<file path="config.mk">
export PLATFORM = asap7
export DESIGN_NAME = jk_cmd_sequencer
export DESIGN_NICKNAME = d
export VERILOG_FILES = /design/src/rtl/jk_cmd_sequencer_pkg.sv /design/src/rtl/jk_cmd_fifo.sv /design/src/rtl/jk_cmd_sequencer.sv
export SDC_FILE = /design/constraint.sdc
export NUM_CORES = 1
export LEC_CHECK = 0
export BUFFER_PORTS_ARGS = -buffer_cell BUFx2_ASAP7_75t_R
export CAP_MARGIN = 10
export CORE_ASPECT_RATIO = 1.5
export CORE_UTILIZATION = 30
export CORNER = BC
export CTS_CLUSTER_DIAMETER = 8
export DETAILED_ROUTE_END_ITERATION = 6
export HOLD_SLACK_MARGIN = 5.0
export PLACE_DENSITY = 0.47
export SLEW_MARGIN = 0
export SYNTH_ARGS = -nofsm -noshare
export SYNTH_HDL_FRONTEND = slang
export SYNTH_SLANG_ARGS = --single-unit
</file>
<file path="constraint.sdc">
# times in ps, capacitances in fF
create_clock -name clk -period 280 [get_ports clk]
set_input_delay 42 -clock clk [delete_from_list [all_inputs] [get_ports clk]]
set_output_delay 42 -clock clk [all_outputs]
set_load 5 [all_outputs]
</file>
<file path="src/rtl/jk_cmd_sequencer_pkg.sv">
// Shared encodings for the JK command sequencer: operations, FSM states and the
// op-to-J/K decode used ahead of the output registers.
package jk_cmd_sequencer_pkg;

   localparam int OP_W = 2;

   typedef enum logic [OP_W-1:0] {
      OP_HOLD   = 2'b00,
      OP_CLEAR  = 2'b01,
      OP_SET    = 2'b10,
      OP_TOGGLE = 2'b11
   } op_e;

   typedef enum logic {
      ST_IDLE = 1'b0,
      ST_RUN  = 1'b1
   } state_e;

   typedef struct packed {
      logic j;
      logic k;
   } jk_t;

   function automatic jk_t op_to_jk(input op_e op);
      jk_t r_jk;
      r_jk = '0;
      case (op)
         OP_CLEAR:  r_jk = '{j: 1'b0, k: 1'b1};
         OP_SET:    r_jk = '{j: 1'b1, k: 1'b0};
         OP_TOGGLE: r_jk = '{j: 1'b1, k: 1'b1};
         default:   r_jk = '{j: 1'b0, k: 1'b0};
      endcase
      return r_jk;
   endfunction

endpackage

</file>
<file path="src/rtl/jk_cmd_fifo.sv">
// Synchronous command FIFO with power-of-two depth; pointers wrap naturally and an
// extra occupancy bit distinguishes full from empty.
module jk_cmd_fifo #(
   parameter int DEPTH = 4,
   parameter int WIDTH = 6
) (
   input  logic             clk,
   input  logic             reset,
   input  logic             push,
   input  logic             pop,
   input  logic [WIDTH-1:0] din,
   output logic [WIDTH-1:0] dout,
   output logic             full,
   output logic             empty
);

   localparam int AW = $clog2(DEPTH);
   localparam logic [AW-1:0] PTR_ONE  = AW'(1);
   localparam logic [AW:0]   CNT_ONE  = (AW+1)'(1);
   localparam logic [AW:0]   CNT_FULL = (AW+1)'(DEPTH);

   logic [WIDTH-1:0] r_mem [DEPTH];
   logic [AW-1:0]    r_wptr;
   logic [AW-1:0]    r_rptr;
   logic [AW:0]      r_count;
   logic             w_push;
   logic             w_pop;

   // A full FIFO refuses pushes even when a pop happens in the same cycle.
   assign w_push = push & ~full;
   assign w_pop  = pop & ~empty;
   assign full   = (r_count == CNT_FULL);
   assign empty  = (r_count == '0);
   assign dout   = r_mem[r_rptr];

   // NOTE: storage has no reset; only the pointers and count define which entries are valid.
   always_ff @(posedge clk) begin
      if (w_push) r_mem[r_wptr] <= din;
   end

   // NOTE: sequential state uses non-blocking assignments so every register samples pre-edge values.
   always_ff @(posedge clk or negedge reset) begin
      if (!reset) begin
         r_wptr  <= '0;
         r_rptr  <= '0;
         r_count <= '0;
      end else begin
         if (w_push) r_wptr <= r_wptr + PTR_ONE;
         if (w_pop)  r_rptr <= r_rptr + PTR_ONE;
         case ({w_push, w_pop})
            2'b10:   r_count <= r_count + CNT_ONE;
            2'b01:   r_count <= r_count - CNT_ONE;
            default: r_count <= r_count;
         endcase
      end
   end

endmodule

</file>
<file path="src/rtl/jk_cmd_sequencer.sv">
// Queues JK commands and replays each one as registered enabled/J/K for its repeat
// count, chaining queued commands back-to-back and pulsing done after each.
module jk_cmd_sequencer
   import jk_cmd_sequencer_pkg::*;
#(
   parameter int DEPTH = 4,
   parameter int CNT_W = 4
) (
   input  logic             clk,
   input  logic             reset,
   input  logic             cmd_valid,
   input  logic [1:0]       cmd_op,
   input  logic [CNT_W-1:0] cmd_count,
   output logic             cmd_ready,
   output logic             enabled,
   output logic             J,
   output logic             K,
   output logic             busy,
   output logic             done
);

   localparam int DW = OP_W + CNT_W;
   localparam logic [CNT_W-1:0] CNT_ONE = CNT_W'(1);

   logic [DW-1:0]    w_fifo_din;
   logic [DW-1:0]    w_fifo_dout;
   logic             w_full;
   logic             w_empty;
   logic             w_push;
   logic             w_pop;
   logic             w_last;
   op_e              w_head_op;
   logic [CNT_W-1:0] w_head_count;
   jk_t              w_head_jk;

   state_e           r_state;
   state_e           w_state_nxt;
   logic [CNT_W-1:0] r_remaining;
   logic [CNT_W-1:0] w_remaining_nxt;
   logic             r_enabled, r_j, r_k, r_done;
   logic             w_enabled_nxt, w_j_nxt, w_k_nxt, w_done_nxt;

   assign cmd_ready  = ~w_full;
   assign w_push     = cmd_valid & ~w_full;
   assign w_fifo_din = {cmd_op, cmd_count};

   jk_cmd_fifo #(
      .DEPTH (DEPTH),
      .WIDTH (DW)
   ) u_fifo (
      .clk   (clk),
      .reset (reset),
      .push  (w_push),
      .pop   (w_pop),
      .din   (w_fifo_din),
      .dout  (w_fifo_dout),
      .full  (w_full),
      .empty (w_empty)
   );

   assign w_head_op    = op_e'(w_fifo_dout[DW-1 -: OP_W]);
   assign w_head_count = w_fifo_dout[CNT_W-1:0];
   assign w_head_jk    = op_to_jk(w_head_op);
   assign w_last       = (r_state == ST_RUN) && (r_remaining == CNT_ONE);
   // The head is taken from IDLE, or in the final cycle of a command so the next one follows with no gap.
   assign w_pop        = ~w_empty && ((r_state == ST_IDLE) || w_last);

   always_ff @(posedge clk or negedge reset) begin
      if (!reset) begin
         r_state     <= ST_IDLE;
         r_remaining <= '0;
         r_enabled   <= 1'b0;
         r_j         <= 1'b0;
         r_k         <= 1'b0;
         r_done      <= 1'b0;
      end else begin
         r_state     <= w_state_nxt;
         r_remaining <= w_remaining_nxt;
         r_enabled   <= w_enabled_nxt;
         r_j         <= w_j_nxt;
         r_k         <= w_k_nxt;
         r_done      <= w_done_nxt;
      end
   end

   // NOTE: every combinational output gets a default first so no latch is inferred.
   always_comb begin
      w_state_nxt     = r_state;
      w_remaining_nxt = r_remaining;
      case (r_state)
         ST_IDLE: begin
            if (w_pop) begin
               w_state_nxt     = ST_RUN;
               w_remaining_nxt = (w_head_count == '0) ? CNT_ONE : w_head_count;
            end
         end
         ST_RUN: begin
            if (w_pop) begin
               w_remaining_nxt = (w_head_count == '0) ? CNT_ONE : w_head_count;
            end else if (w_last) begin
               w_state_nxt     = ST_IDLE;
               w_remaining_nxt = '0;
            end else begin
               w_remaining_nxt = r_remaining - CNT_ONE;
            end
         end
         default: begin
            w_state_nxt     = ST_IDLE;
            w_remaining_nxt = '0;
         end
      endcase
   end

   always_comb begin
      w_enabled_nxt = r_enabled;
      w_j_nxt       = r_j;
      w_k_nxt       = r_k;
      w_done_nxt    = w_last;
      if (w_pop) begin
         w_enabled_nxt = 1'b1;
         w_j_nxt       = w_head_jk.j;
         w_k_nxt       = w_head_jk.k;
      end else if (w_last) begin
         w_enabled_nxt = 1'b0;
         w_j_nxt       = 1'b0;
         w_k_nxt       = 1'b0;
      end
   end

   assign enabled = r_enabled;
   assign J       = r_j;
   assign K       = r_k;
   assign busy    = (r_state == ST_RUN);
   assign done    = r_done;

endmodule

</file>
== Yosys cells after proc, flatten, opt, wreduce, memory -nomap -nowiden ==
Memory sizes are Yosys's and may differ from the RTL's.
Cells that the tools add are included.

* Register bits: 16
* RAM bits: 24
* Bits of input ports: 9
* Output and inout bits: 6
* Logic and storage cells: 53
* Memories: 1

{| class="wikitable"
|+ Memory list
! memory !! depth !! bits a word !! rd ports !! clocked after Yosys merged registers in !! wr ports !! line !! text
|-
| u_fifo.r_mem || 4 || 6 || 1 || 0 || 1 || jk_cmd_fifo.sv:22 || <nowiki>logic [WIDTH-1:0] r_mem [DEPTH];</nowiki>
|}

* Add/sub/neg operators: 5
* Equality and inequality tests: 8
* Multiplexer cells: 17
* Bitwise logic cells: 6
* Reduce and logical (&&, ||, !) cells: 7

{| class="wikitable"
|+ Operators by type and width
! cell !! number
|-
| $mux W4 || 4
|-
| $mux W1 || 9
|-
| $pmux W4 S2 || 1
|-
| $eq A2 B2 Y1 const B || 3
|-
| $pmux W2 S3 || 1
|-
| $pmux W3 S2 || 1
|-
| $add A2 B1 Y2 const B || 2
|-
| $eq A2 B1 Y1 const B || 2
|-
| $eq A4 B1 Y1 const B || 1
|-
| $logic_not A4 Y1 || 1
|-
| $reduce_bool A2 Y1 || 2
|-
| $sub A4 B1 Y4 const B || 1
|-
| $add A3 B1 Y3 const B || 1
|-
| $and A1 B1 Y1 || 3
|-
| $eq A3 B3 Y1 const B || 1
|-
| $logic_not A3 Y1 || 1
|-
| $not A1 Y1 || 3
|-
| $sub A3 B1 Y3 const B || 1
|-
| $logic_and A1 B1 Y1 || 2
|-
| $ne A2 B1 Y1 const B || 1
|-
| $pmux W1 S2 || 1
|-
| $logic_or A1 B1 Y1 || 1
|}

== Logic depth before layout (Yosys ltp) ==
Gate-level depths: netlist of run 1.

* Depth after elaboration: 7
* Depth in mapped cells: 7

== Hierarchy ==
Synthesis of run 1 repeated with hierarchy kept, for this count alone.

* Cell total of the unflattened synthesis: 231
* Area total of the unflattened synthesis: 30.793 um2

{| class="wikitable"
|+ By module, submodules not included
! module !! times used !! cells each !! area each (um2) !! seq. area each (um2)
|-
| jk_cmd_fifo || 1 || 180 || 23.211 || 9.652
|-
| jk_cmd_sequencer || 1 || 51 || 7.582 || 3.412
|}

== Worst setup path before layout of run 1 ==
No wires, ideal clock.

* Path kind: reg2reg
* Start point: reg u_fifo.r_count[0]
* End point: reg r_remaining[0]
* Setup time: 14.8 ps
* Arrival: 173.1 ps
* Data required time: 265.2 ps
* Slack: 92.1 ps
* Stages on the path, launching flop included: 8
* Buffers on the path: 2
* Clock period less this slack: 187.9 ps
* Path through: DFFASRHQNx1 BUFx6f AND3x2 BUFx6f OR4x2 AOI211x1 AO221x1 OA211x2

* Word-level cells in the longest chain between the ends: 5
* Elaborated cells on any way between the ends: 6

{| class="wikitable"
|+ Ends and longest elaborated chain
! what !! line !! text
|-
| start, declared || jk_cmd_fifo.sv:25 || <nowiki>logic [AW:0] r_count;</nowiki>
|-
| start signal, assigned || jk_cmd_fifo.sv:51 || <nowiki>2'b10: r_count <= r_count + CNT_ONE;</nowiki>
|-
| start signal, assigned || jk_cmd_fifo.sv:52 || <nowiki>2'b01: r_count <= r_count - CNT_ONE;</nowiki>
|-
| start signal, assigned || jk_cmd_fifo.sv:53 || <nowiki>default: r_count <= r_count;</nowiki>
|-
| $logic_not A3 Y1 * || jk_cmd_fifo.sv:33 || <nowiki>assign empty = (r_count == '0);</nowiki>
|-
| $not A1 Y1 * || jk_cmd_sequencer.sv:66 || <nowiki>assign w_pop = ~w_empty && ((r_state == ST_IDLE) || w_last);</nowiki>
|-
| $logic_and A1 B1 Y1 * || jk_cmd_sequencer.sv:66 ||
|-
| $mux W4 || jk_cmd_sequencer.sv:98 || <nowiki>if (w_pop) begin</nowiki>
|-
| $pmux W4 S2 || jk_cmd_sequencer.sv:90 || <nowiki>case (r_state)</nowiki>
|-
| end signal, assigned || jk_cmd_sequencer.sv:78 || <nowiki>r_remaining <= w_remaining_nxt;</nowiki>
|-
| end, declared || jk_cmd_sequencer.sv:38 || <nowiki>logic [CNT_W-1:0] r_remaining;</nowiki>
|}

Every way passes the cells marked *; elsewhere a longest branch is shown, timed or not.
A chain may end at the register's enable or synchronous reset.

== Worst setup path after layout of run 1 ==
* Start point: reg r_state, in the netlist busy
* End point: out busy

{| class="wikitable"
|+ RTL lines
! what !! line !! text
|-
| start, declared || jk_cmd_sequencer.sv:36 || <nowiki>state_e r_state;</nowiki>
|-
| start signal, assigned || jk_cmd_sequencer.sv:77 || <nowiki>r_state <= w_state_nxt;</nowiki>
|-
| end, declared || jk_cmd_sequencer.sv:18 || <nowiki>output logic busy,</nowiki>
|}

No word-level cell between the ends.

==> results of run 1 <==
## registers in the layout, indices dropped and copies added (netlist names)
register,count
J,1
K,1
busy,1
done,1
enabled,1
r_remaining,4
u_fifo.r_count,3
u_fifo.r_mem,24
u_fifo.r_rptr,2
u_fifo.r_wptr,2
## cells in the mapped netlist
cell,number
BUFx3,4
BUFx2,1
AND4x1,3
AND3x1,5
OR2x2,4
OA211x2,9
DFFHQNx1,24
AOI21x1,1
AO221x1,3
XOR2x2,1
AND3x2,1
XNOR2x2,6
OAI21x1,4
BUFx4f,2
DFFASRHQNx1,16
OR2x6,1
NAND2x1,19
AO21x1,26
AND2x2,11
OR4x1,2
INVx1,17
AND4x2,1
INVx2,2
NAND2x2,1
OR3x1,3
AOI211x1,1
OAI22x1,2
TIEHIx1,1
OR4x2,1
BUFx6f,5
AO211x2,4
NOR2x1,19
INVx3,1
OA21x2,13
OR3x4,1
OR5x1,1
## repair_timing
action / 4_1_cts / 5_1_grt
hold endpoints to repair: 15 / 0
setup endpoints to repair: 0 / 0
setup buffers: 0 / 0
hold buffers: 1 / 0
gates resized for setup: 0 / 0
## layer usage
metal	up-vias	part of all wire, %
M7	-	0
M6	0	0
M5	0	2.8
M4	10	4.7
M3	44	53
M2	997	39
M1	762	-
## critical path, stage by stage, from the launching register on
cell         delay, ps
DFFASRHQNx1         76
INVx2               28
BUFx2               26
## cells in the final DEF (no fill, tap or decap), drive strengths merged
cell type / instances
AO221: 3
OR3: 4
OR2: 5
OA211: 9
XOR2: 1
OR5: 1
NAND2: 20
DFFHQN: 24
AND2: 11
AO21: 26
OR4: 3
XNOR2: 6
NOR2: 19
INV: 21
OAI21: 4
TIEHI: 16
OA21: 13
AOI211: 1
DFFASRHQN: 16
BUF: 23
OAI22: 2
AND4: 4
AND3: 6
AO211: 4
AOI21: 1
## worst max path at each step
stage,cells after the start,end,startpoint,slack (ps)
final,2,busy,busy,61
after global routing,2,busy,busy,56
after CTS,2,busy,busy,62
after detailed placement,5,u_fifo.r_mem[1][4],u_fifo.r_count[0],75
after global placement,5,u_fifo.r_mem[0][3],u_fifo.r_count[0],76
after floorplan,7,r_remaining[0],u_fifo.r_count[0],92
## kinds of logic (layout without fill, tap and decap cells)
family          count (synthesis)  in the layout
flops                          40             40
buf+inv                        32             44
simple gates                   73             73
other cells                     1             16
compound gates                 63             63
xor+xnor                        7              7
## through the flow
stage / hold slack, ps / setup WS, ps / instances / cell area, um^2
2_1_floorplan: 25.1 / 92.1 / 231 / 31.0
3_3_place_gp: 38.3 / 76.2 / 324 / 33.4
3_5_place_dp: 38.5 / 75.1 / 324 / 33.4
4_1_cts: 13.7 / 62.3 / 333 / 34.7
5_1_grt: 13.1 / 56.0 / 333 / 34.7
6_report: 13.7 / 61.4 / 333 / 34.7
## cell type report
| cell class | instances | share of cell area, % |
|---|---|---|
| multi-input combinational | 143 | 43.1 |
| inverter | 20 | 2.69 |
| timing repair buffer | 16 | 3.40 |
| clock buffer | 7 | 3.40 |
| sequential | 40 | 37.6 |
| tie | 16 | 2.02 |
| tap | 90 | 7.56 |
| clock inverter | 1 | 0.210 |
## power breakdown
group	switching [mW]	internal (mW)	total, mW
clock	0.0795	0.116	0.196
combinational	0.272	0.331	0.603
sequential	0.112	0.400	0.512
total	0.464	0.847	1.31
==> summary.txt, run 1 <==
status -> complete, no violations
die width -> 10.2 um
min-delay worst type -> primary input to flip-flop
hold path endpoint -> u_fifo.r_mem[3][3]
Final min period -> 219 ps
post-synthesis xor/xnor area fraction -> 3.70%
max-slew violations -> 0
hold path cells -> 3
GR Layer Usage M2 -> 9.75%
cts bufs inserted -> 5
antenna diode count -> 0
Max rail drop VDD -> 6.74 mV
DRC Markers -> 0
starting density of the core -> 30.7%
# port buffers -> 14
FF-to-FF Start -> u_fifo.r_count[0]
P per Cell Area -> 37800 nW/um^2
Final Cycle Share -> 78.1%
CTS Root Cell -> BUFx4
final number of hold-violating endpoints -> 0
CTS tree -> built
post-synthesis simple-gate area fraction -> 22.2%
hpwl dp -> 397 um
r2r setup slk -> 76 ps
DIE AREA -> 146 um^2
Least-Margin Pin Slew -> 83.4 ps
Syn Inst Count -> 216
reg2reg path depth -> 5
wl on M2 -> 212 um
Tot GR Track Use -> 4.86%
Leakage -> 18.8 nW
CTS sink count -> 40
Sum Neg Setup Slack -> 0 ps
FF+latch area -> 13.1 um^2
synthesized cell area -> 30.4 um^2
final antenna-violating net count -> 0
remaining global-route overflow -> 0
vias in the first global route -> 1716
Worst Setup End Kind -> output pin
critical path required time -> 238 ps
Die Height -> 14.3 um
Adder-Cell Fraction of Synth Area -> 0%
Ys Warns -> 1
final setup vio count -> 0
Final nets -> 251
share of layout cells above drive strength 1 -> 33.3%
#FFs+latches synth -> 40
R2R Path End -> r_remaining[0]
M3 Wirelength -> 283 um
largest cells by area after synthesis -> DFFHQNx1, DFFASRHQNx1, AO21x1
compound-gate portion of the synthesized area -> 23.3%
I/O Pins -> 15
crit-path max FO -> 12
RSZ-0062 raised after global routing -> false
Vias -> 1813
FMAX -> 4570 MHz
Avg Vias per Cell -> 5.44
slew margin rel. -> 73.9%
drt wl/cell -> 1.61 um
main combinational cell family by area after synthesis -> compound AO/OA/AOI/OAI gates
Avg Cell Area, Syn -> 0.141 um^2
row count -> 45
post-synthesis sequential area ratio -> 43.0%
GRT M4 Usage -> 1.64%
clock buffer depth -> 2
Clock transition at path regs -> 20 ps
largest net degree at the start of global routing -> 18
clock skew -> 2.81 ps
Synth top area share -> 23.0%
Power, Total -> 1.31 mW
M3 Usage GRT -> 10.4%
wirelength, routed -> 537 um
CP startpoint kind -> flip-flop
H-tree depth -> 2
fillers -> 512
GP Congestion -> 0.522
Core Footprint -> 99.1 um^2
critical path type -> flip-flop to output pin
first-pass GRT wire length -> 866 um
Iter 0 DRT Violations -> 37
footprint of the multi-input gates -> 14.9 um^2
Cell variety after synth -> 36
drt pass-1 iters -> 3
WL M4 -> 25 um
Max Cap Viol -> 0
Hold Startpoint -> cmd_count[3]
Util after Layout -> 35.0%
Synth-to-Final Area Change -> 14.3%
GRT Max-Usage Layer -> M3
crit path DAT -> 177 ps
Skew-Pair Late Insertion Delay -> 43 ps
Synth area leader -> DFFHQNx1
Note: power is estimated with default switching activity, not from simulation.
==> run 2: changes to the inputs <==
ABC_AREA = 1   (was not set)
PLACE_DENSITY = 0.49   (was 0.47)
clock period = 200 ps   (was 280 ps; I/O delays follow)
==> run 2 against run 1 <==
Compared with the run above:
- total power up 38%
- sequential power up 35%
- combinational power up 55%
- sequential share of layout area down 1.3 points
- first-iteration DRC count down 46%
- clock power down 6%
- utilization up 1.2 points
- count of clock-buffer cells in the layout up 1
- largest power group unchanged
==> summary.txt, run 2 <==
post-synthesis xor/xnor area fraction -> 3.79% (+0.098 points)
Cell variety after synth -> 26 (-28%)
first-pass GRT wire length -> 839 um (-3.1%)
FMAX -> 5230 MHz
Final nets -> 269 (+7.2%)
Synth top area share -> 23.1% (about the same)
placed cell count -> 333 (+2.8%)
post-synthesis simple-gate area fraction -> 23.3% (+1.1 points)
CTS tree -> built
crit path DAT -> 225 ps (+49 ps)
hpwl dp -> 390 um (-1.6%)
Avg Vias per Cell -> 5.19 (-4.7%)
post-cts resize count -> 0 (unchanged)
Hold Startpoint -> cmd_op[1]
Tot GR Track Use -> 4.73% (-0.12 points)
H-tree depth -> 2 (unchanged)
Core Footprint -> 99.1 um^2 (unchanged)
synth cell count leaders -> NAND2x1, DFFHQNx1, OA21x2
GRT M4 Usage -> 1.38% (-0.26 points)
post-synthesis sequential area ratio -> 43.0% (about the same)
cts bufs inserted -> 5 (unchanged)
WL M4 -> 20 um (-20%)
drt pass-1 iters -> 2 (-1)
Largest Register -> u_fifo.r_mem
most frequent cells in the layout -> NAND2x1, BUFx2, OA21x2, DFFHQNx1
vias in the first global route -> 1762 (+2.7%)
Sum Neg Setup Slack -> 0 ps (unchanged)
most common cell after layout, fill and taps aside -> NAND2x1
max reg flops -> 24 (unchanged)
critical path type -> flip-flop to flip-flop
RSZ-0062 raised after global routing -> false
final setup vio count -> 0 (unchanged)
Worst Setup SP -> u_fifo.r_count[0]
Final min period -> 191 ps
GP Congestion -> 0.525 (+0.50%)
DRC Markers -> 0 (unchanged)
synthesized cell area -> 30.4 um^2 (about the same)
CTS sink count -> 40 (unchanged)
remaining global-route overflow -> 0 (unchanged)
Max Cap Viol -> 0 (unchanged)
Synth-to-Final Area Change -> 18.3%
die width -> 10.2 um (about the same)
GR Layer Usage M2 -> 9.17% (-0.58 points)
slew margin rel. -> 73.2% (-0.73 points)
Skew-Pair Late Insertion Delay -> 43 ps (about the same)
final number of hold-violating endpoints -> 0 (unchanged)
Leakage -> 19.3 nW (+2.9%)
Syn Inst Count -> 215 (-0.46%)
Least-Margin Pin Slew -> 85.8 ps (+2.33 ps)
wirelength, routed -> 512 um (-4.7%)
Die Height -> 14.3 um (about the same)
Ys Warns -> 1 (unchanged)
critical path required time -> 234 ps (-4 ps)
GRT Max-Usage Layer -> M3
# port buffers -> 14 (unchanged)
Synth async-reset ratio -> 40.0% (unchanged)
Clock transition at path regs -> 19 ps (about the same)
Iter 0 DRT Violations -> 20 (-46%)
CTS Root Cell -> BUFx4
row count -> 45 (unchanged)
Main synth FF type -> DFFHQNx1
status -> complete, no violations
drt wl/cell -> 1.46 um (-9.5%)
CP startpoint kind -> flip-flop
largest cells by area after synthesis -> DFFHQNx1, DFFASRHQNx1, NAND2x1
Max rail drop VDD -> 6.43 mV (-4.5%)
FF-to-FF Start -> u_fifo.r_count[0]
Vias -> 1821 (+0.44%)
crit-path max FO -> 12 (unchanged)
share of layout cells above drive strength 1 -> 35.6% (+2.3 points)
compound-gate portion of the synthesized area -> 23.2% (-0.13 points)
Final Non-Filler Cells -> 351 (+5.4%)
clock buffer depth -> 2 (unchanged)
#FFs+latches synth -> 40 (unchanged)
antenna diode count -> 0 (unchanged)
min-delay worst type -> primary input to flip-flop
clock skew -> 2.84 ps (+0.0243 ps)
M3 Wirelength -> 276 um (-2.5%)
M3 Usage GRT -> 10.2% (-0.16 points)
Post-CTS Setup Bufs -> 0 (unchanged)
I/O Pins -> 15 (unchanged)
Final Cycle Share -> 95.5%
wl on M2 -> 194 um (-8.5%)
final antenna-violating net count -> 0 (unchanged)
Avg Cell Area, Syn -> 0.141 um^2 (+0.42%)
main combinational cell family by area after synthesis -> simple AND/OR/NAND/NOR gates
starting density of the core -> 30.6% (about the same)
P per Cell Area -> 50300 nW/um^2 (+33%)
most frequent cell after synthesis -> NAND2x1
Adder-Cell Fraction of Synth Area -> 0% (unchanged)
max-slew violations -> 0 (unchanged)
DIE AREA -> 146 um^2 (about the same)
Worst Setup End Kind -> flip-flop
Synth area leader -> DFFHQNx1
Largest regs -> u_fifo.r_mem: 24 flops, r_remaining: 4 flops, u_fifo.r_count: 3 flops
largest net degree at the start of global routing -> 16 (-2)
## run 2: kinds of logic after synthesis
group,after synthesis
and+or+nand+nor,73
AOI/OAI and AO/OA,66
DFF,40
buffers and inverters,28
xor gates and xnor gates,7
other,1
## run 2: final cells by class
type	count	area, um^2
tie cells	16	0.700
clock buffers	8	0.787
multi-input cells	146	15.3
well taps	90	2.62
fillers	510	63.2
inverters	20	1.04
flip-flops and latches	40	13.1
repair buffers	31	2.42
## run 2: what timing repair did
action,in CTS,in global routing
endpoints found under the setup margin,0,0
hold buffers,8,2
hold endpoints to repair,29,6
## run 2: worst max-delay path, stage by stage (launching register included)
cell and delay (ps):
DFFASRHQNx1 57, AND2x4 24, NAND2x2 9, NAND2x2 14
NOR2x2 11, NAND2x1 29, NAND2x1 16, OA21x2 17
## run 2: layer usage
layer,up-vias,share of wire (%)
M7,-,0
M6,0,0
M5,0,3.9
M4,13,3.9
M3,42,54
M2,1006,38
M1,760,-
## run 2: final timing paths
kind	slack (ps)	cells after the start	endpoint
setup / recovery	9	7	u_fifo.r_mem[2][1]
hold / removal	16	3	u_fifo.r_mem[1][5]
setup reg to reg	9	7	u_fifo.r_mem[2][1]
hold reg to reg	38	1	enabled
max in group asynchronous	143	5	u_fifo.r_rptr[0]
min in group asynchronous	16	4	r_remaining[3]
## run 2: per-stage QoR
step | cell area, um^2 | utilization, % | worst slack, ps | hold slack, ps | total power [mW]
floorplan | 31.0 | - | 10.9 | 13.1 | 1.54
CTS | 35.8 | 36.1 | 10.2 | 5.09 | 1.82
finish | 35.9 | 36.2 | 8.97 | 15.8 | 1.81
global placement | 34.4 | 34.7 | 8.00 | 37.0 | 1.63
detailed placement | 34.4 | 34.7 | 7.67 | 36.8 | 1.64
global route | 35.9 | 36.2 | 1.65 | 15.0 | 1.88
## run 2: power by group
| part | leakage, nW | switching, mW | internal, mW |
|---|---|---|---|
| Clock | 0.576 | 0.0965 | 0.0877 |
| Combinational | 13.5 | 0.484 | 0.448 |
| Sequential | 5.30 | 0.138 | 0.552 |
==> run 3: changes to the inputs <==
MAX_ROUTING_LAYER = M5   (was not set)
SETUP_SLACK_MARGIN = 2.0   (was not set)
==> run 3 against run 2 <==
Compared with the run above:
- highest routed layer unchanged
- design area stayed put
- critical path depth is the same
- clock power rose by 2%
- largest cell class unchanged
- critical endpoint is now u_fifo.r_mem[0][2]
- sequential share of layout area did not move
- via count rose by 1.5%
- fmax hardly changed
- count of clock-buffer cells in the layout is 1 lower
- non-clock buffer count unchanged
- die area is the same
- global-route usage is 1.6 points higher
==> summary.txt, run 3 (same netlist as run 2, synthesis figures left out) <==
drt wl/cell -> 1.50 um (+2.9%)
share of layout cells above drive strength 1 -> 35.2% (-0.38 points)
Leakage -> 19.3 nW (about the same)
clock skew -> 2.03 ps (-0.806 ps)
Top Family by Delay on Critical Path -> simple AND/OR/NAND/NOR gates
smallest hold slack -> 13.5 ps (-2.28 ps)
WL M4 -> 19 um (-5.0%)
most frequent cells in the layout -> NAND2x1, OA21x2, BUFx2, DFFHQNx1
# port buffers -> 14 (unchanged)
antenna diode count -> 0 (unchanged)
max reg flops -> 24 (unchanged)
starting density of the core -> 30.6% (unchanged)
most common cell after layout, fill and taps aside -> NAND2x1
Skew-Pair Late Insertion Delay -> 42 ps (about the same)
Largest regs -> u_fifo.r_mem: 24 flops, r_remaining: 4 flops, u_fifo.r_count: 3 flops
Worst Setup End Kind -> flip-flop
H-tree depth -> 2 (unchanged)
CP startpoint kind -> flip-flop
cts bufs inserted -> 5 (unchanged)
FF-to-FF Start -> u_fifo.r_count[0]
Sum Neg Setup Slack -> 0 ps (unchanged)
Die Height -> 14.3 um (unchanged)
Tot GR Track Use -> 6.35% (+1.6 points)
reg2reg path depth -> 7 (unchanged)
WP depth -> 7 (unchanged)
Core Footprint -> 99.1 um^2 (unchanged)
die width -> 10.2 um (unchanged)
vias in the first global route -> 1806 (+2.5%)
Slowest-stage cell, CP -> DFFASRHQNx1
hpwl dp -> 390 um (about the same)
CTS tree -> built
min-delay worst type -> primary input to asynchronous set/reset pin
largest net degree at the start of global routing -> 16 (unchanged)
M3 Wirelength -> 292 um (+5.8%)
R2R Path End -> u_fifo.r_mem[0][2]
Vias -> 1848 (+1.5%)
row count -> 45 (unchanged)
crit-path max FO -> 12 (unchanged)
final number of hold-violating endpoints -> 0 (unchanged)
max-slew violations -> 0 (unchanged)
final setup vio count -> 0 (unchanged)
GP Congestion -> 0.583 (+11%)
fillers -> 545 (+6.9%)
Worst path max stage delay -> 57 ps (about the same)
CTS sink count -> 40 (unchanged)
drt pass-1 iters -> 3 (+1)
remaining global-route overflow -> 0 (unchanged)
Synth-to-Final Area Change -> 18.3% (unchanged)
Largest Register -> u_fifo.r_mem
Final min period -> 191 ps (+0.0793 ps)
crit-path cells -> AND2x4 -> NAND2x2 -> NAND2x2 -> NOR2x2 -> NAND2x1 -> NAND2x1 -> OA21x2
clock buffer depth -> 2 (unchanged)
first-pass GRT wire length -> 880 um (+4.9%)
Clock transition at path regs -> 18 ps (about the same)
CTS Root Cell -> BUFx4
Worst Setup SP -> u_fifo.r_count[0]
RSZ-0062 raised after global routing -> false
crit path DAT -> 226 ps (about the same)
critical path type -> flip-flop to flip-flop
Least-Margin Pin Slew -> 85.9 ps (+0.122 ps)
worst path bufs/invs -> 0 (unchanged)
Final Cycle Share -> 95.6% (about the same)
P per Cell Area -> 50500 nW/um^2 (+0.30%)
Max Cap Viol -> 0 (unchanged)
slew margin rel. -> 73.2% (about the same)
wirelength, routed -> 527 um (+2.9%)
Iter 0 DRT Violations -> 20 (unchanged)
Post-CTS Setup Bufs -> 0 (unchanged)
wl on M2 -> 199 um (+2.6%)
Avg Vias per Cell -> 5.26 (+1.5%)
DRC Markers -> 0 (unchanged)
Worst setup endpoint -> u_fifo.r_mem[0][2]
Max rail drop VDD -> 5.98 mV (-7.0%)
DIE AREA -> 146 um^2 (unchanged)
status -> complete, no violations
Final nets -> 269 (unchanged)
r2r setup slk -> 9 ps (about the same)
final antenna-violating net count -> 0 (unchanged)
critical path required time -> 235 ps (about the same)
FMAX -> 5230 MHz (about the same)
I/O Pins -> 15 (unchanged)
## run 3: worst min-delay path by stage
| stage | startpoint | endpoint | slack (ps) | depth (start not counted) |
|---|---|---|---|---|
| 5_1_grt | reset | u_fifo.r_rptr[1] | 12 | 4 |
| 3_3_place_gp | reset | u_fifo.r_wptr[1] | 37 | 1 |
| 2_1_floorplan | reset | J | 13 | 0 |
| 4_1_cts | reset | u_fifo.r_rptr[1] | 12 | 4 |
| 6_report | reset | u_fifo.r_rptr[1] | 13 | 4 |
| 3_5_place_dp | reset | u_fifo.r_wptr[1] | 37 | 1 |
## run 3: routing by layer
layer  up-vias  track usage, %  part of all wire (%)
M4          13            1.26                   3.6
M2        1023            9.72                    38
M7           -               -                     0
M5           0            1.98                   3.0
M6           0               -                     0
M3          51            10.6                    55
M1         761               -                     -
## run 3: cell type report
class,instances,area (um^2),area share [%]
clock buffers,7,0.744,2.07
inverters,20,1.04,2.88
tie cells,16,0.700,1.95
clock inverters,1,0.0437,0.122
multi-input cells,146,15.3,42.5
repair buffers,31,2.42,6.74
flip-flops and latches,40,13.1,36.4
well taps,90,2.62,7.31
## run 3: timing repair
action                    CTS  global route
resized for setup           0             0
hold endpoints to repair   35             0
hold buffers               10             0
## run 3: through the flow
step / setup WS (ps) / instances / area, um^2 / power [mW] / utilization, %
3_3_place_gp: 7.97 / 333 / 34.4 / 1.63 / 34.7
2_1_floorplan: 10.9 / 230 / 31.0 / 1.54 / -
3_5_place_dp: 7.36 / 333 / 34.4 / 1.64 / 34.7
5_1_grt: 2.10 / 351 / 35.9 / 1.88 / 36.2
6_report: 8.89 / 351 / 35.9 / 1.81 / 36.2
4_1_cts: 9.74 / 351 / 35.9 / 1.83 / 36.2
## run 3: worst min-delay path: cells and delay by family
family / cells / cell delay [ps]
buffers and inverters: 4 / 48
## run 3: report_power, final
| part | total (mW) | switching (mW) | internal [mW] |
|---|---|---|---|
| registers | 0.691 | 0.139 | 0.552 |
| logic | 0.933 | 0.485 | 0.448 |
| clock network | 0.188 | 0.100 | 0.0879 |
